==> config.mk <==
export PLATFORM = asap7
export DESIGN_NAME = adc_sensor_conditioner
export DESIGN_NICKNAME = d
export VERILOG_FILES = /design/src/rtl/sensor_pkg.sv /design/src/rtl/hyst_debounce.sv /design/src/rtl/adc_sensor_conditioner.sv
export SDC_FILE = /design/constraint.sdc
export NUM_CORES = 1
export LEC_CHECK = 0
export ABC_CLOCK_PERIOD_IN_PS = 480
export BUFFER_PORTS_ARGS = -buffer_cell BUFx2_ASAP7_75t_R
export CORE_ASPECT_RATIO = 0.6
export CORE_UTILIZATION = 45
export CORNER = TC
export CTS_CLUSTER_DIAMETER = 5
export DETAILED_ROUTE_END_ITERATION = 6
export GPL_ROUTABILITY_DRIVEN = 0
export GPL_TIMING_DRIVEN = 0
export PLACE_DENSITY = 0.65
export SYNTH_ARGS = -nofsm -noshare
export SYNTH_HDL_FRONTEND = slang
export SYNTH_SLANG_ARGS = --single-unit
export TNS_END_PERCENT = 100
==> constraint.sdc <==
# times in ps, capacitances in fF
create_clock -name clk -period 480 [get_ports clk]
set_input_delay 48 -clock clk [delete_from_list [all_inputs] [get_ports clk]]
set_output_delay 48 -clock clk [all_outputs]
set_load 1 [all_outputs]
==> src/rtl/sensor_pkg.sv <==
// Shared types and defaults for the ADC sensor conditioning path.
package sensor_pkg;
  localparam int ADC_W            = 8;
  localparam int DEF_SAMPLE_DIV   = 50000;
  localparam int DEF_AVG_LOG2     = 3;
  localparam int DEF_DEADZONE     = 8;
  localparam int DEF_NIGHT_ON_TH  = 60;
  localparam int DEF_NIGHT_OFF_TH = 90;
  localparam int DEF_DEBOUNCE     = 4;

  typedef enum logic {S_ACC = 1'b0, S_EVAL = 1'b1} state_e;

  // Levels at or below dz collapse to zero; anything above is shifted down.
  function automatic logic [ADC_W-1:0] dead_zone(input logic [ADC_W-1:0] v,
                                                 input logic [ADC_W-1:0] dz);
    return (v <= dz) ? '0 : v - dz;
  endfunction
endpackage

==> src/rtl/hyst_debounce.sv <==
// Two-threshold debounced flag: sets after DEBOUNCE updates below ON_TH,
// clears after DEBOUNCE updates above OFF_TH; a non-qualifying update restarts the count.
module hyst_debounce #(
  parameter int W        = 8,
  parameter int ON_TH    = 60,
  parameter int OFF_TH   = 90,
  parameter int DEBOUNCE = 4
) (
  input  logic         clk,
  input  logic         rst,
  input  logic         upd_i,
  input  logic [W-1:0] level_i,
  output logic         flag_o
);
  localparam int CW = (DEBOUNCE > 1) ? $clog2(DEBOUNCE + 1) : 1;
  localparam logic [W-1:0]  ON_V     = W'(ON_TH);
  localparam logic [W-1:0]  OFF_V    = W'(OFF_TH);
  localparam logic [CW-1:0] CNT_LAST = CW'(DEBOUNCE - 1);

  logic          flag_q, flag_d;
  logic [CW-1:0] cnt_q, cnt_d;
  logic          qualify;

  assign qualify = flag_q ? (level_i > OFF_V) : (level_i < ON_V);

  always_comb begin
    flag_d = flag_q;
    cnt_d  = cnt_q;
    if (upd_i) begin
      if (!qualify) begin
        cnt_d = '0;
      end else if (cnt_q == CNT_LAST) begin
        flag_d = ~flag_q;
        cnt_d  = '0;
      end else begin
        cnt_d = cnt_q + 1'b1;
      end
    end
  end

  always_ff @(posedge clk or posedge rst) begin
    if (rst) begin
      flag_q <= 1'b0;
      cnt_q  <= '0;
    end else begin
      flag_q <= flag_d;
      cnt_q  <= cnt_d;
    end
  end

  assign flag_o = flag_q;
endmodule

==> src/rtl/adc_sensor_conditioner.sv <==
// Ticked box-car averaging of pedal and light-sensor ADC codes, producing a
// dead-zoned throttle level and a debounced hysteretic night flag.
module adc_sensor_conditioner
  import sensor_pkg::*;
#(
  parameter int SAMPLE_DIV   = DEF_SAMPLE_DIV,
  parameter int AVG_LOG2     = DEF_AVG_LOG2,
  parameter int DEADZONE     = DEF_DEADZONE,
  parameter int NIGHT_ON_TH  = DEF_NIGHT_ON_TH,
  parameter int NIGHT_OFF_TH = DEF_NIGHT_OFF_TH,
  parameter int DEBOUNCE     = DEF_DEBOUNCE
) (
  input  logic             clk,
  input  logic             rst,
  input  logic             en,
  input  logic [ADC_W-1:0] adc_accel,
  input  logic [ADC_W-1:0] adc_cds,
  output logic [ADC_W-1:0] accel_avg,
  output logic [ADC_W-1:0] cds_avg,
  output logic [ADC_W-1:0] throttle,
  output logic             pedal_pressed,
  output logic             night_mode,
  output logic             avg_valid
);
  localparam int NSAMP  = 1 << AVG_LOG2;
  localparam int SUM_W  = ADC_W + AVG_LOG2;
  localparam int TICK_W = $clog2(SAMPLE_DIV);
  localparam int CNT_W  = (AVG_LOG2 > 0) ? AVG_LOG2 : 1;
  localparam logic [TICK_W-1:0] TICK_LAST = TICK_W'(SAMPLE_DIV - 1);
  localparam logic [CNT_W-1:0]  SMP_LAST  = CNT_W'(NSAMP - 1);
  localparam logic [ADC_W-1:0]  DZ        = ADC_W'(DEADZONE);

  state_e            state_q, state_d;
  logic [TICK_W-1:0] tick_cnt_q, tick_cnt_d;
  logic [CNT_W-1:0]  sample_cnt_q, sample_cnt_d;
  logic [SUM_W-1:0]  accel_sum_q, accel_sum_d, cds_sum_q, cds_sum_d;
  logic [ADC_W-1:0]  accel_avg_q, cds_avg_q, throttle_q;
  logic              pedal_q, avg_valid_q;
  logic              tick, last_smp, acc_en, eval;
  logic [ADC_W-1:0]  accel_avg_new, cds_avg_new, throttle_new;

  assign tick     = en && (tick_cnt_q == TICK_LAST);
  assign last_smp = (sample_cnt_q == SMP_LAST);

  // FSM: state register / next state / outputs
  always_ff @(posedge clk or posedge rst) begin
    if (rst) state_q <= S_ACC;
    else     state_q <= state_d;
  end

  always_comb begin
    state_d = state_q;
    case (state_q)
      S_ACC:   if (tick && last_smp) state_d = S_EVAL;
      S_EVAL:  state_d = S_ACC;
      default: state_d = S_ACC;
    endcase
  end

  always_comb begin
    acc_en = 1'b0;
    eval   = 1'b0;
    case (state_q)
      S_ACC:   acc_en = tick;
      S_EVAL:  eval   = 1'b1;
      default: ;
    endcase
  end

  // The final sample is folded into the sums so EVAL sees complete totals.
  always_comb begin
    tick_cnt_d   = tick_cnt_q;
    sample_cnt_d = sample_cnt_q;
    accel_sum_d  = accel_sum_q;
    cds_sum_d    = cds_sum_q;
    if (en) tick_cnt_d = tick ? '0 : tick_cnt_q + 1'b1;
    if (acc_en) begin
      accel_sum_d  = accel_sum_q + SUM_W'(adc_accel);
      cds_sum_d    = cds_sum_q + SUM_W'(adc_cds);
      sample_cnt_d = last_smp ? '0 : sample_cnt_q + 1'b1;
    end else if (eval) begin
      accel_sum_d = '0;
      cds_sum_d   = '0;
    end
  end

  assign accel_avg_new = ADC_W'(accel_sum_q >> AVG_LOG2);
  assign cds_avg_new   = ADC_W'(cds_sum_q >> AVG_LOG2);
  assign throttle_new  = dead_zone(accel_avg_new, DZ);

  always_ff @(posedge clk or posedge rst) begin
    if (rst) begin
      tick_cnt_q   <= '0;
      sample_cnt_q <= '0;
      accel_sum_q  <= '0;
      cds_sum_q    <= '0;
      accel_avg_q  <= '0;
      cds_avg_q    <= '0;
      throttle_q   <= '0;
      pedal_q      <= 1'b0;
      avg_valid_q  <= 1'b0;
    end else begin
      tick_cnt_q   <= tick_cnt_d;
      sample_cnt_q <= sample_cnt_d;
      accel_sum_q  <= accel_sum_d;
      cds_sum_q    <= cds_sum_d;
      avg_valid_q  <= eval;
      if (eval) begin
        accel_avg_q <= accel_avg_new;
        cds_avg_q   <= cds_avg_new;
        throttle_q  <= throttle_new;
        pedal_q     <= (throttle_new != '0);
      end
    end
  end

  hyst_debounce #(
    .W(ADC_W), .ON_TH(NIGHT_ON_TH), .OFF_TH(NIGHT_OFF_TH), .DEBOUNCE(DEBOUNCE)
  ) u_night (
    .clk     (clk),
    .rst     (rst),
    .upd_i   (eval),
    .level_i (cds_avg_new),
    .flag_o  (night_mode)
  );

  assign accel_avg     = accel_avg_q;
  assign cds_avg       = cds_avg_q;
  assign throttle      = throttle_q;
  assign pedal_pressed = pedal_q;
  assign avg_valid     = avg_valid_q;
endmodule
==> asap7_excerpts/config.mk <==
# Some lines of asap7/config.mk
# A value set with ?= is a default, which the design's own settings replace.
export DONT_USE_CELLS          = *x1p*_ASAP7* *xp*_ASAP7*
export DONT_USE_CELLS          += SDF* ICG*
export PLACE_DENSITY ?= 0.60
export MIN_ROUTING_LAYER       ?= M2
export MIN_CLK_ROUTING_LAYER   ?= M4
export MAX_ROUTING_LAYER       ?= M7
==> asap7_excerpts/tech.lef <==
# Some lines of asap7/lef/asap7_tech_1x_201209.lef
LAYER M2
  TYPE ROUTING ;
  DIRECTION HORIZONTAL ;
  WIDTH 0.018 ;
  PITCH 0.045 0.036 ;
END M2
LAYER M3
  TYPE ROUTING ;
  DIRECTION VERTICAL ;
  PITCH 0.036 ;
  WIDTH 0.018 ;
END M3
LAYER M4
  TYPE ROUTING ;
  DIRECTION HORIZONTAL ;
  PITCH 0.048 ;
  WIDTH 0.024 ;
END M4
LAYER M5
  TYPE ROUTING ;
  DIRECTION VERTICAL ;
  PITCH 0.048 ;
  WIDTH 0.024 ;
END M5
LAYER M6
  TYPE ROUTING ;
  DIRECTION HORIZONTAL ;
  PITCH 0.064 ;
  WIDTH 0.032 ;
END M6
LAYER M7
  TYPE ROUTING ;
  DIRECTION VERTICAL ;
  PITCH 0.064 ;
  WIDTH 0.032 ;
  TYPE ROUTING ;
  DIRECTION VERTICAL ;
END M7
# Some lines of asap7/lef/asap7sc7p5t_28_R_1x_220121a.lef
SITE asap7sc7p5t
  CLASS CORE ;
  SIZE 0.054 BY 0.270 ;
END asap7sc7p5t
==> asap7_excerpts/setRC.tcl <==
# Some lines of asap7/setRC.tcl
# Resistance in kohm and capacitance in fF, per um of wire. Final timing uses extracted values instead.
set_layer_rc -layer M2 -resistance 4.62311E-02 -capacitance 1.84542E-01
set_layer_rc -layer M3 -resistance 3.63251E-02 -capacitance 1.53955E-01
set_layer_rc -layer M4 -resistance 2.03083E-02 -capacitance 1.89434E-01
set_layer_rc -layer M5 -resistance 1.93005E-02 -capacitance 1.71593E-01
set_layer_rc -layer M6 -resistance 1.18619E-02 -capacitance 1.76146E-01
set_layer_rc -layer M7 -resistance 1.25311E-02 -capacitance 1.47030E-01
set_wire_rc -signal -resistance 3.23151E-02 -capacitance 1.73323E-01
set_wire_rc -clock -resistance 5.13971E-02 -capacitance 1.44549E-01
==> asap7_excerpts/cells.lib <==
/* An excerpt, not the whole library; the values are those that the flow read. Cells: for some kinds
   of gate, the type with the most total area after synthesis of run 1. It also covers part of the
   worst setup path after synthesis of run 1. Some of that path's arcs have their delay table, in
   full. Where several tables fit an arc's edges, the slowest sets its delay; tables that set no
   delay on this path are left out. All files have the units and conditions of the first. Everything
   else is left out. */
/* asap7/lib/NLDM/asap7sc7p5t_INVBUF_RVT_TT_nldm_220122.lib.gz */
library (asap7sc7p5t_INVBUF_RVT_TT_nldm_211120) {
  delay_model : table_lookup;
  capacitive_load_unit (1,ff);
  leakage_power_unit : "1pW";
  time_unit : "1ps";
  voltage_unit : "1V";
  nom_temperature : 25;
  nom_voltage : 0.7;
  operating_conditions (PVT_0P7V_25C) {
    process : 1;
    temperature : 25;
    voltage : 0.7;
  }
  cell (INVx1_ASAP7_75t_R) {
    area : 0.04374;
    leakage_power () {
      value : 51.1588;
    }
    pin (Y) {
      direction : output;
      function : "!A";
      max_capacitance : 46.08;
    }
    pin (A) {
      direction : input;
      capacitance : 0.619928;
      rise_capacitance : 0.619928;
      fall_capacitance : 0.619647;
    }
  }
}
/* asap7/lib/NLDM/asap7sc7p5t_OA_RVT_TT_nldm_211120.lib.gz */
library (asap7sc7p5t_OA_RVT_TT_nldm_211120) {
  cell (OA21x2_ASAP7_75t_R) {
    area : 0.10206;
    leakage_power () {
      value : 177.822;
    }
    pin (Y) {
      direction : output;
      function : "(A1 * B) + (A2 * B)";
      max_capacitance : 92.16;
    }
    pin (A1) {
      direction : input;
      capacitance : 0.554684;
      rise_capacitance : 0.547145;
      fall_capacitance : 0.554684;
    }
    pin (A2) {
      direction : input;
      capacitance : 0.584891;
      rise_capacitance : 0.583924;
      fall_capacitance : 0.584891;
    }
    pin (B) {
      direction : input;
      capacitance : 0.572654;
      rise_capacitance : 0.572654;
      fall_capacitance : 0.565111;
    }
  }
}
/* asap7/lib/NLDM/asap7sc7p5t_SEQ_RVT_TT_nldm_220123.lib */
library (asap7sc7p5t_SEQ_RVT_TT_nldm_220123) {
  lu_table_template (delay_template_7x7) {
    variable_1 : input_net_transition;
    variable_2 : total_output_net_capacitance;
  }
  cell (DFFASRHQNx1_ASAP7_75t_R) {
    area : 0.37908;
    leakage_power () {
      value : 288.555;
    }
    pin (QN) {
      direction : output;
      function : "IQN";
      max_capacitance : 46.08;
      timing () {
        related_pin : "CLK";
        timing_sense : non_unate;
        timing_type : rising_edge;
        cell_fall (delay_template_7x7) {
          index_1 ("5, 10, 20, 40, 80, 160, 320");
          index_2 ("0.72, 1.44, 2.88, 5.76, 11.52, 23.04, 46.08");
          values ( \
            "52.3163, 58.133, 67.2161, 80.6453, 102.26, 141.037, 216.121", \
            "54.0278, 59.8579, 68.9454, 82.3745, 103.994, 142.767, 217.848", \
            "57.3852, 63.2169, 72.3062, 85.7377, 107.359, 146.133, 221.215", \
            "63.0432, 68.8819, 77.9739, 91.4094, 113.046, 151.79, 226.828", \
            "71.2421, 77.1001, 86.1947, 99.6339, 121.274, 160.028, 235.072", \
            "82.509, 88.3227, 97.4044, 110.844, 132.466, 171.227, 246.26", \
            "97.6352, 103.419, 112.47, 125.896, 147.549, 186.348, 261.403" \
          );
        }
      }
    }
    pin (CLK) {
      direction : input;
      capacitance : 0.462899;
      rise_capacitance : 0.462899;
      fall_capacitance : 0.461096;
    }
    pin (D) {
      direction : input;
      capacitance : 0.561679;
      rise_capacitance : 0.561679;
      fall_capacitance : 0.558755;
    }
    pin (RESETN) {
      direction : input;
      capacitance : 0.73979;
      rise_capacitance : 0.73979;
      fall_capacitance : 0.737324;
    }
    pin (SETN) {
      direction : input;
      capacitance : 1.07945;
      rise_capacitance : 1.07724;
      fall_capacitance : 1.07945;
    }
    ff (IQN,IQNN) {
      clear : "!SETN";
      clocked_on : "CLK";
      next_state : "!D";
      preset : "!RESETN";
    }
  }
}
/* asap7/lib/NLDM/asap7sc7p5t_SIMPLE_RVT_TT_nldm_211120.lib.gz */
library (asap7sc7p5t_SIMPLE_RVT_TT_nldm_211120) {
  lu_table_template (delay_template_7x7_x1) {
    variable_1 : input_net_transition;
    variable_2 : total_output_net_capacitance;
  }
  cell (NAND2x1_ASAP7_75t_R) {
    area : 0.08748;
    leakage_power () {
      value : 91.2355;
    }
    pin (Y) {
      direction : output;
      function : "(!A) + (!B)";
      max_capacitance : 46.08;
    }
    pin (A) {
      direction : input;
      capacitance : 0.990183;
      rise_capacitance : 0.990183;
      fall_capacitance : 0.953971;
    }
    pin (B) {
      direction : input;
      capacitance : 0.990331;
      rise_capacitance : 0.988843;
      fall_capacitance : 0.990331;
    }
  }
  cell (OR5x1_ASAP7_75t_R) {
    area : 0.11664;
    pin (Y) {
      direction : output;
      function : "(A) + (B) + (C) + (D) + (E)";
      max_capacitance : 46.08;
      timing () {
        related_pin : "D";
        timing_sense : positive_unate;
        timing_type : combinational;
        cell_fall (delay_template_7x7_x1) {
          index_1 ("5, 10, 20, 40, 80, 160, 320");
          index_2 ("0.72, 1.44, 2.88, 5.76, 11.52, 23.04, 46.08");
          values ( \
            "44.6908, 49.2115, 56.4954, 68.3549, 88.8618, 127.063, 201.907", \
            "45.8259, 50.3696, 57.6235, 69.4994, 90.048, 128.197, 203.048", \
            "47.8468, 52.3726, 59.6515, 71.5095, 92.0576, 130.219, 205.047", \
            "51.3961, 55.9351, 63.1926, 75.0521, 95.6129, 133.757, 208.621", \
            "56.8545, 61.5112, 68.937, 80.9289, 101.544, 139.736, 214.59", \
            "64.6444, 69.4907, 77.1637, 89.4684, 110.467, 149.096, 224.027", \
            "76.0607, 81.3462, 89.5397, 102.439, 123.923, 162.694, 238.036" \
          );
        }
      }
    }
    pin (A) {
      direction : input;
      capacitance : 0.516661;
      rise_capacitance : 0.516661;
      fall_capacitance : 0.515297;
    }
    pin (B) {
      direction : input;
      capacitance : 0.469667;
      rise_capacitance : 0.458156;
      fall_capacitance : 0.469667;
    }
    pin (C) {
      direction : input;
      capacitance : 0.468006;
      rise_capacitance : 0.456165;
      fall_capacitance : 0.468006;
    }
    pin (D) {
      direction : input;
      capacitance : 0.468636;
      rise_capacitance : 0.457041;
      fall_capacitance : 0.468636;
    }
    pin (E) {
      direction : input;
      capacitance : 0.505944;
      rise_capacitance : 0.493509;
      fall_capacitance : 0.505944;
    }
  }
  cell (XNOR2x1_ASAP7_75t_R) {
    area : 0.17496;
    pin (Y) {
      direction : output;
      function : "(A * B) + (!A * !B)";
      max_capacitance : 46.08;
      timing () {
        related_pin : "B";
        timing_sense : negative_unate;
        timing_type : combinational;
        when : "!A";
        cell_rise (delay_template_7x7_x1) {
          index_1 ("5, 10, 20, 40, 80, 160, 320");
          index_2 ("0.72, 1.44, 2.88, 5.76, 11.52, 23.04, 46.08");
          values ( \
            "10.1242, 13.0372, 18.7106, 29.9087, 52.2029, 96.7051, 185.629", \
            "11.5028, 14.4283, 20.1253, 31.3396, 53.6465, 98.1679, 187.09", \
            "13.9732, 17.0987, 22.7931, 34.0636, 56.2864, 100.843, 189.782", \
            "17.5456, 21.2578, 27.8276, 39.3566, 61.7714, 106.308, 195.071", \
            "22.6463, 27.2954, 35.4204, 49.0913, 72.5696, 117.026, 205.935", \
            "29.7782, 35.7739, 46.3517, 62.8965, 91.4017, 138.868, 228.032", \
            "40.2889, 48.3615, 61.8133, 83.3648, 118.986, 176.064, 270.828" \
          );
        }
      }
    }
    pin (A) {
      direction : input;
      capacitance : 1.51956;
      rise_capacitance : 1.48636;
      fall_capacitance : 1.51956;
    }
    pin (B) {
      direction : input;
      capacitance : 1.51635;
      rise_capacitance : 1.50544;
      fall_capacitance : 1.51635;
    }
  }
  cell (XNOR2x2_ASAP7_75t_R) {
    area : 0.16038;
    leakage_power () {
      value : 236.537;
    }
    pin (Y) {
      direction : output;
      function : "(A * B) + (!A * !B)";
      max_capacitance : 92.16;
    }
    pin (A) {
      direction : input;
      capacitance : 0.972655;
      rise_capacitance : 0.968393;
      fall_capacitance : 0.972655;
    }
    pin (B) {
      direction : input;
      capacitance : 0.940348;
      rise_capacitance : 0.940348;
      fall_capacitance : 0.83577;
    }
  }
}
* Use of the excerpt's cells after synthesis of run 1
** Instances and area
- DFFASRHQNx1 :: number 72, area of all instances 27.294 sq um
- XNOR2x2 :: number 23, area of all instances 3.689 sq um
- INVx1 :: number 69, area of all instances 3.018 sq um
- NAND2x1 :: number 32, area of all instances 2.799 sq um
- OA21x2 :: number 25, area of all instances 2.552 sq um
- OR5x1 :: number 5, area of all instances 0.583 sq um
- XNOR2x1 :: number 1, area of all instances 0.175 sq um
- other types (25) :: number 211, area of all instances 22.132 sq um
- all cells :: number 438, area of all instances 62.242 sq um

* Worst setup path after synthesis of run 1, arc by arc
No wires, ideal clock.
** Launch
- Path type :: register -> register
- Clock arrival at the launching flip-flop :: 0.0 ps
** Arc by arc
- DFFASRHQNx1 :: timing arc CLK->QN, edges rise->fall, input slew 0.0 ps, load capacitance 3.31 fF, arc delay 67.5 ps, output arrival 67.5 ps
- OR2x2 :: timing arc A->Y, edges fall->fall, input slew 40.9 ps, load capacitance 1.02 fF, arc delay 31.1 ps, output arrival 98.6 ps
- OR5x1 :: timing arc D->Y, edges fall->fall, input slew 10.5 ps, load capacitance 3.04 fF, arc delay 58.4 ps, output arrival 157.0 ps
- OR5x1 :: timing arc E->Y, edges fall->fall, input slew 32.8 ps, load capacitance 3.04 fF, arc delay 62.9 ps, output arrival 219.9 ps
- OR4x1 :: timing arc D->Y, edges fall->fall, input slew 32.7 ps, load capacitance 1.51 fF, arc delay 46.1 ps, output arrival 266.0 ps
- OR2x2 :: timing arc B->Y, edges fall->fall, input slew 20.0 ps, load capacitance 2.06 fF, arc delay 28.8 ps, output arrival 294.8 ps
- XNOR2x1 :: timing arc B->Y, edges fall->rise, input slew 13.7 ps, load capacitance 0.53 fF, arc delay 11.6 ps, output arrival 306.4 ps
- AND2x2 :: timing arc B->Y, edges rise->rise, input slew 15.3 ps, load capacitance 0.56 fF, arc delay 20.5 ps, output arrival 326.9 ps
** End of the path
- Arrival time :: 326.9 ps
- Required time :: 461.2 ps
- Path slack :: 134.4 ps

==> impl_metrics.tcl, run 1 <==
set metrics [dict create \
    fin_worst_skew_ps 4.30 \
    worstPathArrival_ps 418 \
    fmax_mhz 2700 \
    place_hpwl_um 903 \
    avgSynthCellArea_um2 0.142 \
    first_global_vias 3985 \
    routed_wirelength_mm 1.18 \
    m4_usage_pct 2.99 \
    cts_made_buffers 9 \
    nets 588 \
    post-route-period-util_pct 77.1 \
    yosys_warnings 1 \
    synth_area_um2 62.2 \
    p_sw_uw 120 \
    critPathKind "reg -> reg" \
    power_frac_clock_pct 36.8 \
    clkTransAtPathRegs_ps 26 \
    status "finished, final reports clean" \
    swShare_pct 33.2 \
    slew_headroom_pct 64.3 \
    std_cell_rows 33 \
    worstSetupStartpointType "register" \
    grt_first_pass_wirelength_mm 1.93 \
    drive_gt1_share_pct 35.0 \
    io_pins 46 \
    rsz0062_at_grt "no" \
    cap_violations 0 \
    ir_drop_mv 1.56 \
    via_per_inst 6.80 \
    setup_ws_ps 110 \
    syn_to_final_growth_pct 17.8 \
    tns_ps 0 \
    wl_per_cell_um 1.85 \
    pwr-share-seq_pct 43.8 \
    tightest_slew_ps 114 \
    n_antenna_cell 0 \
    drtIter0Drc 134 \
    final_core_util_pct 54.4 \
    preCtsSetupSlack_ps 115 \
    clk_path_buf_depth 2 \
    drtPass1Iterations 4 \
    core-area_um2 135 \
    final_cells 638 \
    total_power_uw 362 \
    crit_path_max_fanout 5 \
    synth_seq_cells 72 \
    gr-total-overflow 0 \
    drc 0 \
    port_buffers 45 \
    die_area_um2 191 \
    use_m3_pct 13.8 \
    track_usage_pct 7.88 \
    num_vias 4337 \
    dp.cells 622 \
    p_comb_share_pct 19.3 \
    ctsResizeCount 0 \
    synth_cell_type_count 32 \
    hold_buffers 0 \
    final_area_um2 73.3 \
    m2_usage_pct 20.2 \
    power.internal_uw 241 \
    post-cts-setup-buffers 0 \
    fin_crit_ps 370 \
    hold_slack_ps 1.04 \
    clock_sinks 72 \
    hold_viol 0 \
    start_util_pct 46.2 \
    drv_slew 0 \
    hp-class "in -> async" \
    placed_cell_area_um2 71.2 \
    p_leak_nw 54.9 \
    root_buffer "BUFx4" \
    die_x_um 17.2 \
    seq_area_frac_synth_pct 43.9 \
    cp.required_ps 528 \
    busiest_layer "M2" \
    dieHeight_um 11.1 \
    cts_tree "done" \
    ant_nets 0 \
    htreeDepth 3 \
    p_per_area_nw_per_um2 4930 \
    end_kind "register" \
    insertion_delay_ps 64 \
    synthCells 438 \
    grt_max_degree 31 \
    setup_viol 0 \
]
[worst max-delay path, stage by stage, from the launching register on]
cell	delay, ps
DFFASRHQNx1	77
OR2x2	32
OR5x1	63
OR5x1	68
OR4x1	49
OR2x2	30
XNOR2x1	12
AND2x2	21
[power by group through the flow]
| stage | combinational [mW] | sequential, mW | clock, mW |
|---|---|---|---|
| after floorplan | 0.0562 | 0.159 | 0 |
| after global placement | 0.0669 | 0.162 | 0 |
| after detailed placement | 0.0696 | 0.162 | 0 |
| after CTS | 0.0698 | 0.158 | 0.136 |
| after global routing | 0.0739 | 0.160 | 0.141 |
| final | 0.0698 | 0.159 | 0.133 |
[Yosys cell counts]
library cell	instances	share of area [%]
XNOR2x1	1	0.28
AO222x2	2	0.56
AOI21x1	1	0.19
OR4x1	3	0.49
OA21x2	25	4.1
OR5x1	5	0.94
AND3x1	19	2.7
OAI21x1	10	1.9
XOR2x2	8	2.1
TIEHIx1	1	0.070
NAND3x1	4	1.0
DFFASRHQNx1	72	44
AO221x1	5	1.2
MAJx2	8	1.7
BUFx2	13	1.5
XNOR2x2	23	5.9
AO32x1	2	0.37
NAND2x1	32	4.5
AND4x1	11	1.8
AOI211x1	4	1.1
AOI22x1	1	0.23
OR3x1	17	2.4
FAx1	2	0.66
NOR2x1	11	1.5
INVx1	69	4.8
AND2x2	26	3.7
OR2x2	20	2.8
AO22x1	10	2.1
AND5x1	3	0.56
NOR3x1	2	0.52
AO21x1	17	2.4
OA211x2	11	2.1
[layer usage]
| layer | share of wire, % | vias to the layer above | routed length, um |
|---|---|---|---|
| M7 | 0 | - | 0 |
| M6 | 0 | 0 | 0 |
| M5 | 2.5 | 0 | 29 |
| M4 | 8.8 | 33 | 104 |
| M3 | 43 | 223 | 503 |
| M2 | 46 | 2430 | 544 |
| M1 | - | 1651 | - |
[area by class of cell]
type	count	area [um^2]
fill	715	61.4
multi-input combinational	283	30.9
sequential	72	27.3
timing repair buffer	47	3.92
tie	72	3.15
inverter	69	3.03
tap	66	1.92
clock buffer	12	1.53
buffer	13	0.948
clock inverter	4	0.583
[cells in the final DEF, fill, tap and decap left out, types with 3 or more instances in the layout]
| cell type | n |
|---|---|
| OR2x2 | 20 |
| AND3x1 | 19 |
| OA21x2 | 25 |
| AND4x1 | 11 |
| OR5x1 | 5 |
| BUFx10 | 3 |
| OR4x1 | 3 |
| INVx4 | 3 |
| OR3x1 | 17 |
| NAND3x1 | 4 |
| OA211x2 | 11 |
| OAI21x1 | 10 |
| AOI211x1 | 4 |
| AO221x1 | 5 |
| AND2x2 | 26 |
| DFFASRHQNx1 | 72 |
| XNOR2x2 | 23 |
| BUFx2 | 58 |
| TIEHIx1 | 72 |
| BUFx4 | 9 |
| NOR2x1 | 11 |
| INVx1 | 68 |
| AND5x1 | 3 |
| AO21x1 | 17 |
| MAJx2 | 8 |
| XOR2x2 | 8 |
| AO22x1 | 10 |
| NAND2x1 | 32 |
[flip-flops by register name (all words and copies together) (netlist names)]
| name | cells |
|---|---|
| accel_avg | 8 |
| accel_sum_q | 11 |
| avg_valid | 1 |
| cds_avg | 8 |
| cds_sum_q | 11 |
| pedal_pressed | 1 |
| sample_cnt_q | 3 |
| state_q | 1 |
| throttle | 8 |
| tick_cnt_q | 16 |
| u_night.cnt_q | 3 |
| u_night.flag_o | 1 |
[cells by family after synthesis]
group,after synthesis,synth area share (%)
compound gates,88,16.2
xor+xnor,32,8.27
fa+ha+maj,10,2.34
buf+inv,82,6.37
flops,72,43.9
other cells,1,0.0703
simple gates,153,22.9
[path summary, 6_finish.rpt]
kind / end / startpoint / cells past startpoint / slack, ps
worst max-delay path: tick_cnt_q[15]$_DFFE_PP0P_ / tick_cnt_q[1]$_DFFE_PP0P_ / 7 / 110
worst min-delay path: accel_avg[6]$_DFFE_PP0P_ / rst / 2 / 1
worst max register to register: tick_cnt_q[15]$_DFFE_PP0P_ / tick_cnt_q[1]$_DFFE_PP0P_ / 7 / 110
worst min register to register: throttle[3]$_DFFE_PP0P_ / throttle[3]$_DFFE_PP0P_ / 1 / 56
max in group asynchronous: tick_cnt_q[4]$_DFFE_PP0P_ / rst / 3 / 389
min in group clk: tick_cnt_q[0]$_DFFE_PP0P_ / en / 2 / 13
Power figures use the tool's default switching activity.
==> inputs of run 2 (changes only) <==
Settings changed: ABC_CLOCK_PERIOD_IN_PS 480 to 370.
Clock period 480 ps to 370 ps, I/O delays scaled along.
==> run 2 against run 1 <==
First-iteration DRC count fell by 6.0%. Final cell count rose by 2.0%. Routed wire length rose by 1.2%. Clock skew fell by 0.12 ps. Combinational power rose by 59%. Critical path depth did not move. Highest routed layer unchanged.
==> impl_metrics.tcl, run 2 (synthesis results as in run 1) <==
set metrics [dict create \
    grt_max_degree 31 \
    reg2reg_from "tick_cnt_q[2]$_DFFE_PP0P_" \
    dieHeight_um 11.1 \
    wl_per_cell_um 1.84 \
    worstPathArrival_ps 412 \
    gr-total-overflow 0 \
    reg_top3 "tick_cnt_q x16, accel_sum_q x11, cds_sum_q x11" \
    hp-class "in -> async" \
    p_leak_nw 56.9 \
    hold_slack_ps 5.84 \
    setup_viol 0 \
    layout_common_cells "72 x DFFASRHQNx1, 72 x TIEHIx1, 67 x INVx1, 60 x BUFx2, 32 x NAND2x1" \
    tns_ps 0 \
    first_global_vias 3987 \
    htreeDepth 3 \
    clkTransAtPathRegs_ps 26 \
    fin_worst_skew_ps 4.18 \
    std_cell_rows 33 \
    use_m3_pct 13.8 \
    num_vias 4381 \
    clk_path_buf_depth 2 \
    largest_reg_flops 16 \
    root_buffer "BUFx4" \
    end_kind "register" \
    cp_cell_sequence "OR2x2 -> OR5x1 -> OR5x1 -> OR4x1 -> OR2x2 -> XNOR2x1 -> AND2x2" \
    final_cells 651 \
    nets 601 \
    io_pins 46 \
    port_buffers 45 \
    drv_slew 0 \
    routed_wirelength_mm 1.20 \
    cts_made_buffers 9 \
    worstSetupStartpointType "register" \
    worstPathBufferInverterCount 0 \
    drive_gt1_share_pct 36.8 \
    cap_violations 0 \
    drc 0 \
    fillCellCount 719 \
    startpoint "tick_cnt_q[2]$_DFFE_PP0P_" \
    syn_to_final_growth_pct 19.7 \
    cp_top_family "simple AND/OR/NAND/NOR gates" \
    total_power_uw 487 \
    top_register "tick_cnt_q" \
    place_hpwl_um 903 \
    drtPass1Iterations 4 \
    clock_sinks 72 \
    n_antenna_cell 0 \
    crit_path_max_fanout 5 \
    fin_crit_ps 364 \
    p_per_area_nw_per_um2 6540 \
    tightest_slew_ps 113 \
    post-route-period-util_pct 98.5 \
    worst-path-stages 7 \
    grt_first_pass_wirelength_mm 1.93 \
    cts_tree "done" \
    ir_drop_mv 2.04 \
    ant_nets 0 \
    dp.cells 622 \
    insertion_delay_ps 64 \
    hold_viol 0 \
    critPathKind "reg -> reg" \
    rr_worst_depth 7 \
    drtIter0Drc 126 \
    slew_headroom_pct 64.7 \
    critPathMaxStageDelay_ps 75 \
    start_util_pct 46.2 \
    via_per_inst 6.73 \
    busiest_layer "M2" \
    cp.required_ps 418 \
    status "finished, final reports clean" \
    m2_usage_pct 20.2 \
    core-area_um2 135 \
    fmax_mhz 2750 \
    slowest_stage "DFFASRHQNx1" \
    m4_usage_pct 2.99 \
    track_usage_pct 7.88 \
    die_x_um 17.2 \
    die_area_um2 191 \
]
## run 2: worst reg2reg max path, stage by stage, from the launching register on
cell and delay, ps:
DFFASRHQNx1 75, OR2x2 34, OR5x1 63, OR5x1 65, OR4x1 49, OR2x2 30
XNOR2x1 12, AND2x2 21
## run 2: what timing repair did
| action | 4_1_cts | 5_1_grt |
|---|---|---|
| setup endpoints to repair | 0 | 7 |
| gates resized for setup | 0 | 2 |
| hold endpoints to repair | 20 | 0 |
| setup buffers | 0 | 11 |
| hold buffers | 2 | 0 |
## run 2: path summary, 6_finish.rpt
kind / endpoint / slack, ps
max: tick_cnt_q[15]$_DFFE_PP0P_ / 6
min: accel_avg[6]$_DFFE_PP0P_ / 6
max reg2reg: tick_cnt_q[15]$_DFFE_PP0P_ / 6
min reg2reg: throttle[3]$_DFFE_PP0P_ / 56
max in group asynchronous: tick_cnt_q[4]$_DFFE_PP0P_ / 275
min in group clk: accel_sum_q[0]$_DFFE_PP0P_ / 10
## run 2: power by group
part	switching, mW	internal (mW)
combinational	0.0483	0.0630
clock	0.0894	0.0833
sequential	0.0226	0.180
## run 2: layout make-up
cell class              count  area (um^2)  area share, %
inverters                  69         3.05           4.09
repair buffers             60         5.09           6.83
multi-input cells         283         31.0           41.5
plain buffers              13        0.948           1.27
clock buffers              12         1.53           2.05
flip-flops and latches     72         27.3           36.6
clock inverters             4        0.583          0.783
well taps                  66         1.92           2.58
tie cells                  72         3.15           4.23
## run 2: metrics by stage
stage                     util [%]  cell area [um^2]  setup WS, ps
final                         55.3              74.5          5.72
after global routing          55.3              74.5        -0.276
after CTS                     54.5              73.5         0.943
after detailed placement      52.9              71.2          4.59
after global placement        52.4              70.6          8.31
after floorplan                  -              65.3          24.4
## run 2: metal layers
layer / routed length (um) / up-vias
M5: 29 / 0
M3: 519 / 234
M4: 111 / 33
M2: 535 / 2437
M6: 0 / 0
M7: 0 / -
M1: - / 1677
==> inputs of run 3 (changes only) <==
Settings changed: SYNTH_HIERARCHICAL set to 1, SYNTH_MINIMUM_KEEP_SIZE set to 0.
==> run 3 against run 2 <==
Critical path type unchanged. Cell area down 3.2%. Via count down 2.2%. Global-route usage hardly changed. Clock skew fell by 0.18 ps. Register-to-register slack improved by 14 ps. Largest power group unchanged. Setup slack improved by 14 ps. Routed wire length fell by 1.3%.
==> impl_metrics.tcl, run 3 <==
set metrics [dict create \
    num_vias 4286 \
    dieHeight_um 11.0 \
    pwr-share-seq_pct 42.0 \
    seq_area_frac_synth_pct 44.8 \
    hold_viol 0 \
    fin_worst_skew_ps 4.00 \
    drtIter0Drc 105 \
    synthFlopType "DFFASRHQNx1" \
    reg2reg_from "tick_cnt_q[0]$_DFFE_PP0P_" \
    nets 578 \
    via_per_inst 6.82 \
    netlist_top_cells_count "74 x INVx1, 72 x DFFASRHQNx1, 26 x OA21x2, 26 x XNOR2x2" \
    start_util_pct 45.7 \
    cts_tree "done" \
    avgSynthCellArea_um2 0.143 \
    hp-class "in -> async" \
    htreeDepth 3 \
    die_area_um2 187 \
    tns_ps 0 \
    end_kind "register" \
    clock_sinks 72 \
    die_x_um 17.0 \
    fmax_mhz 2860 \
    dp.cells 609 \
    final_common_cell "INVx1" \
    std_cell_rows 33 \
    p_comb_share_pct 16.6 \
    syn_to_final_growth_pct 18.4 \
    ys_async_sr_fraction_pct 100 \
    slowest_stage "DFFASRHQNx1" \
    yosys_warnings 33 \
    ant_nets 0 \
    clkTransAtPathRegs_ps 25 \
    place_hpwl_um 898 \
    synth_area_leaders "DFFASRHQNx1 45%, XNOR2x2 6.8%, INVx1 5.3%, OA21x2 4.4%, AND2x2 3.4%" \
    synth_top_area_share_pct 44.8 \
    total_power_uw 445 \
    final_cells 628 \
    n_antenna_cell 0 \
    cp.required_ps 417 \
    io_pins 46 \
    first_global_vias 3853 \
    rsz0062_at_grt "no" \
    grt_first_pass_wirelength_mm 1.87 \
    cts_made_buffers 9 \
    synth_seq_cells 72 \
    top_register "tick_cnt_q" \
    synth_cell_type_count 38 \
    status "finished, final reports clean" \
    critPathMaxStageDelay_ps 76 \
    p_sw_uw 139 \
    reg_top3 "tick_cnt_q x16, accel_sum_q x11, cds_sum_q x11" \
    startpoint "tick_cnt_q[0]$_DFFE_PP0P_" \
    worstSetupStartpointType "register" \
    slew_headroom_pct 70.9 \
    worstPathArrival_ps 397 \
    drtPass1Iterations 4 \
    cp_cell_sequence "OR5x1 -> OR4x1 -> BUFx2 -> INVx2 -> AND4x1 -> OA211x2 -> AO21x1" \
    synth.most_common_cell "INVx1" \
    cp_top_family "simple AND/OR/NAND/NOR gates" \
    cap_violations 0 \
    wl_per_cell_um 1.88 \
    fin_crit_ps 350 \
    yosys.area.top_type "DFFASRHQNx1" \
    critPathKind "reg -> reg" \
    power.internal_uw 305 \
    p_per_area_nw_per_um2 6170 \
    synthCells 426 \
    ir_drop_mv 2.05 \
    layout_common_cells "73 x INVx1, 72 x DFFASRHQNx1, 72 x TIEHIx1, 60 x BUFx2" \
    clk_path_buf_depth 2 \
    final_core_util_pct 54.1 \
    grt_max_degree 32 \
    gr-total-overflow 0 \
    hold_slack_ps 8.92 \
    post-route-period-util_pct 94.6 \
    worstPathBufferInverterCount 2 \
    track_usage_pct 7.84 \
    fillCellCount 725 \
    drc 0 \
    insertion_delay_ps 64 \
    setup_viol 0 \
    synth_area_um2 60.9 \
    routed_wirelength_mm 1.18 \
    port_buffers 45 \
    tightest_slew_ps 93.0 \
    largest_reg_flops 16 \
    drive_gt1_share_pct 35.1 \
    p_leak_nw 55.9 \
    root_buffer "BUFx4" \
    swShare_pct 31.3 \
    crit_path_max_fanout 8 \
    core-area_um2 133 \
    drv_slew 0 \
    power_frac_clock_pct 41.4 \
]
==> run 3: cell count changes in the layout (fill, tap and decap cells not counted), sizes merged, moves of 4 or more <==
cell / delta
OR2: -14
BUF: -9
AOI21: +5
OR4: +9
INV: +7
AND4: -4
AND3: +4
NAND2: -8
==> run 3: area by class of cell <==
cell class	count	area (um^2)	share of cell area (%)
Buffer	12	0.875	1.21
Multi-Input combinational cell	263	29.3	40.6
Tie cell	72	3.15	4.37
Timing Repair Buffer	50	4.14	5.74
Clock buffer	14	1.88	2.61
Sequential cell	72	27.3	37.8
Tap cell	66	1.92	2.67
Inverter	77	3.43	4.75
Clock inverter	2	0.190	0.263
==> run 3: what timing repair did <==
action                                 4_1_cts  5_1_grt
hold buffers                                 3        0
setup buffers                                0        0
endpoints found under the hold margin       14        0
resized for setup                            0        0
==> run 3: worst min-delay path: stages <==
cell and delay (ps):
BUFx2 15, BUFx2 17, BUFx2 19, INVx1 18
==> run 3: metal layers <==
metal	wire length [um]	up-vias	GRT usage (%)
M7	0	-	0
M6	0	0	0
M5	34	0	2.18
M4	124	33	3.16
M3	495	257	12.8
M2	523	2401	20.9
M1	-	1595	-
==> run 3: logic make-up after synthesis <==
logic type	count (synthesis)	synth area share [%]
XOR/XNOR	38	10.0
adder cells (fa/ha/maj)	7	1.75
AO/OA/AOI/OAI	86	16.3
AND/OR/NAND/NOR	132	20.0
other	2	0.144
flip-flops	72	44.8
buffers and inverters	89	7.04
==> run 3: metrics by stage <==
stage	setup slack (ps)	instance area, um^2
6_report	20.1	72.1
5_1_grt	8.08	72.1
4_1_cts	21.2	72.1
3_5_place_dp	27.1	69.9
3_3_place_gp	30.6	69.2
2_1_floorplan	49.4	64.0
==> run 3: path summary, 6_finish.rpt <==
kind,slack (ps),depth (start not counted),end
max,20,7,accel_sum_q[7]$_DFFE_PP0P_
min,9,4,u_night/cnt_q[2]$_DFFE_PP0P_
max reg2reg,20,7,accel_sum_q[7]$_DFFE_PP0P_
min reg2reg,60,1,throttle[3]$_DFFE_PP0P_
max in group asynchronous,258,6,accel_sum_q[3]$_DFFE_PP0P_
min in group clk,10,3,cds_sum_q[0]$_DFFE_PP0P_
==> run 3: power groups by stage <==
stage / logic [mW] / registers (mW) / clock network, mW
after floorplan: 0.0606 / 0.188 / 0
after detailed placement: 0.0733 / 0.191 / 0
after global placement: 0.0695 / 0.191 / 0
final: 0.0738 / 0.187 / 0.184
after global routing: 0.0778 / 0.188 / 0.193
after CTS: 0.0737 / 0.187 / 0.187
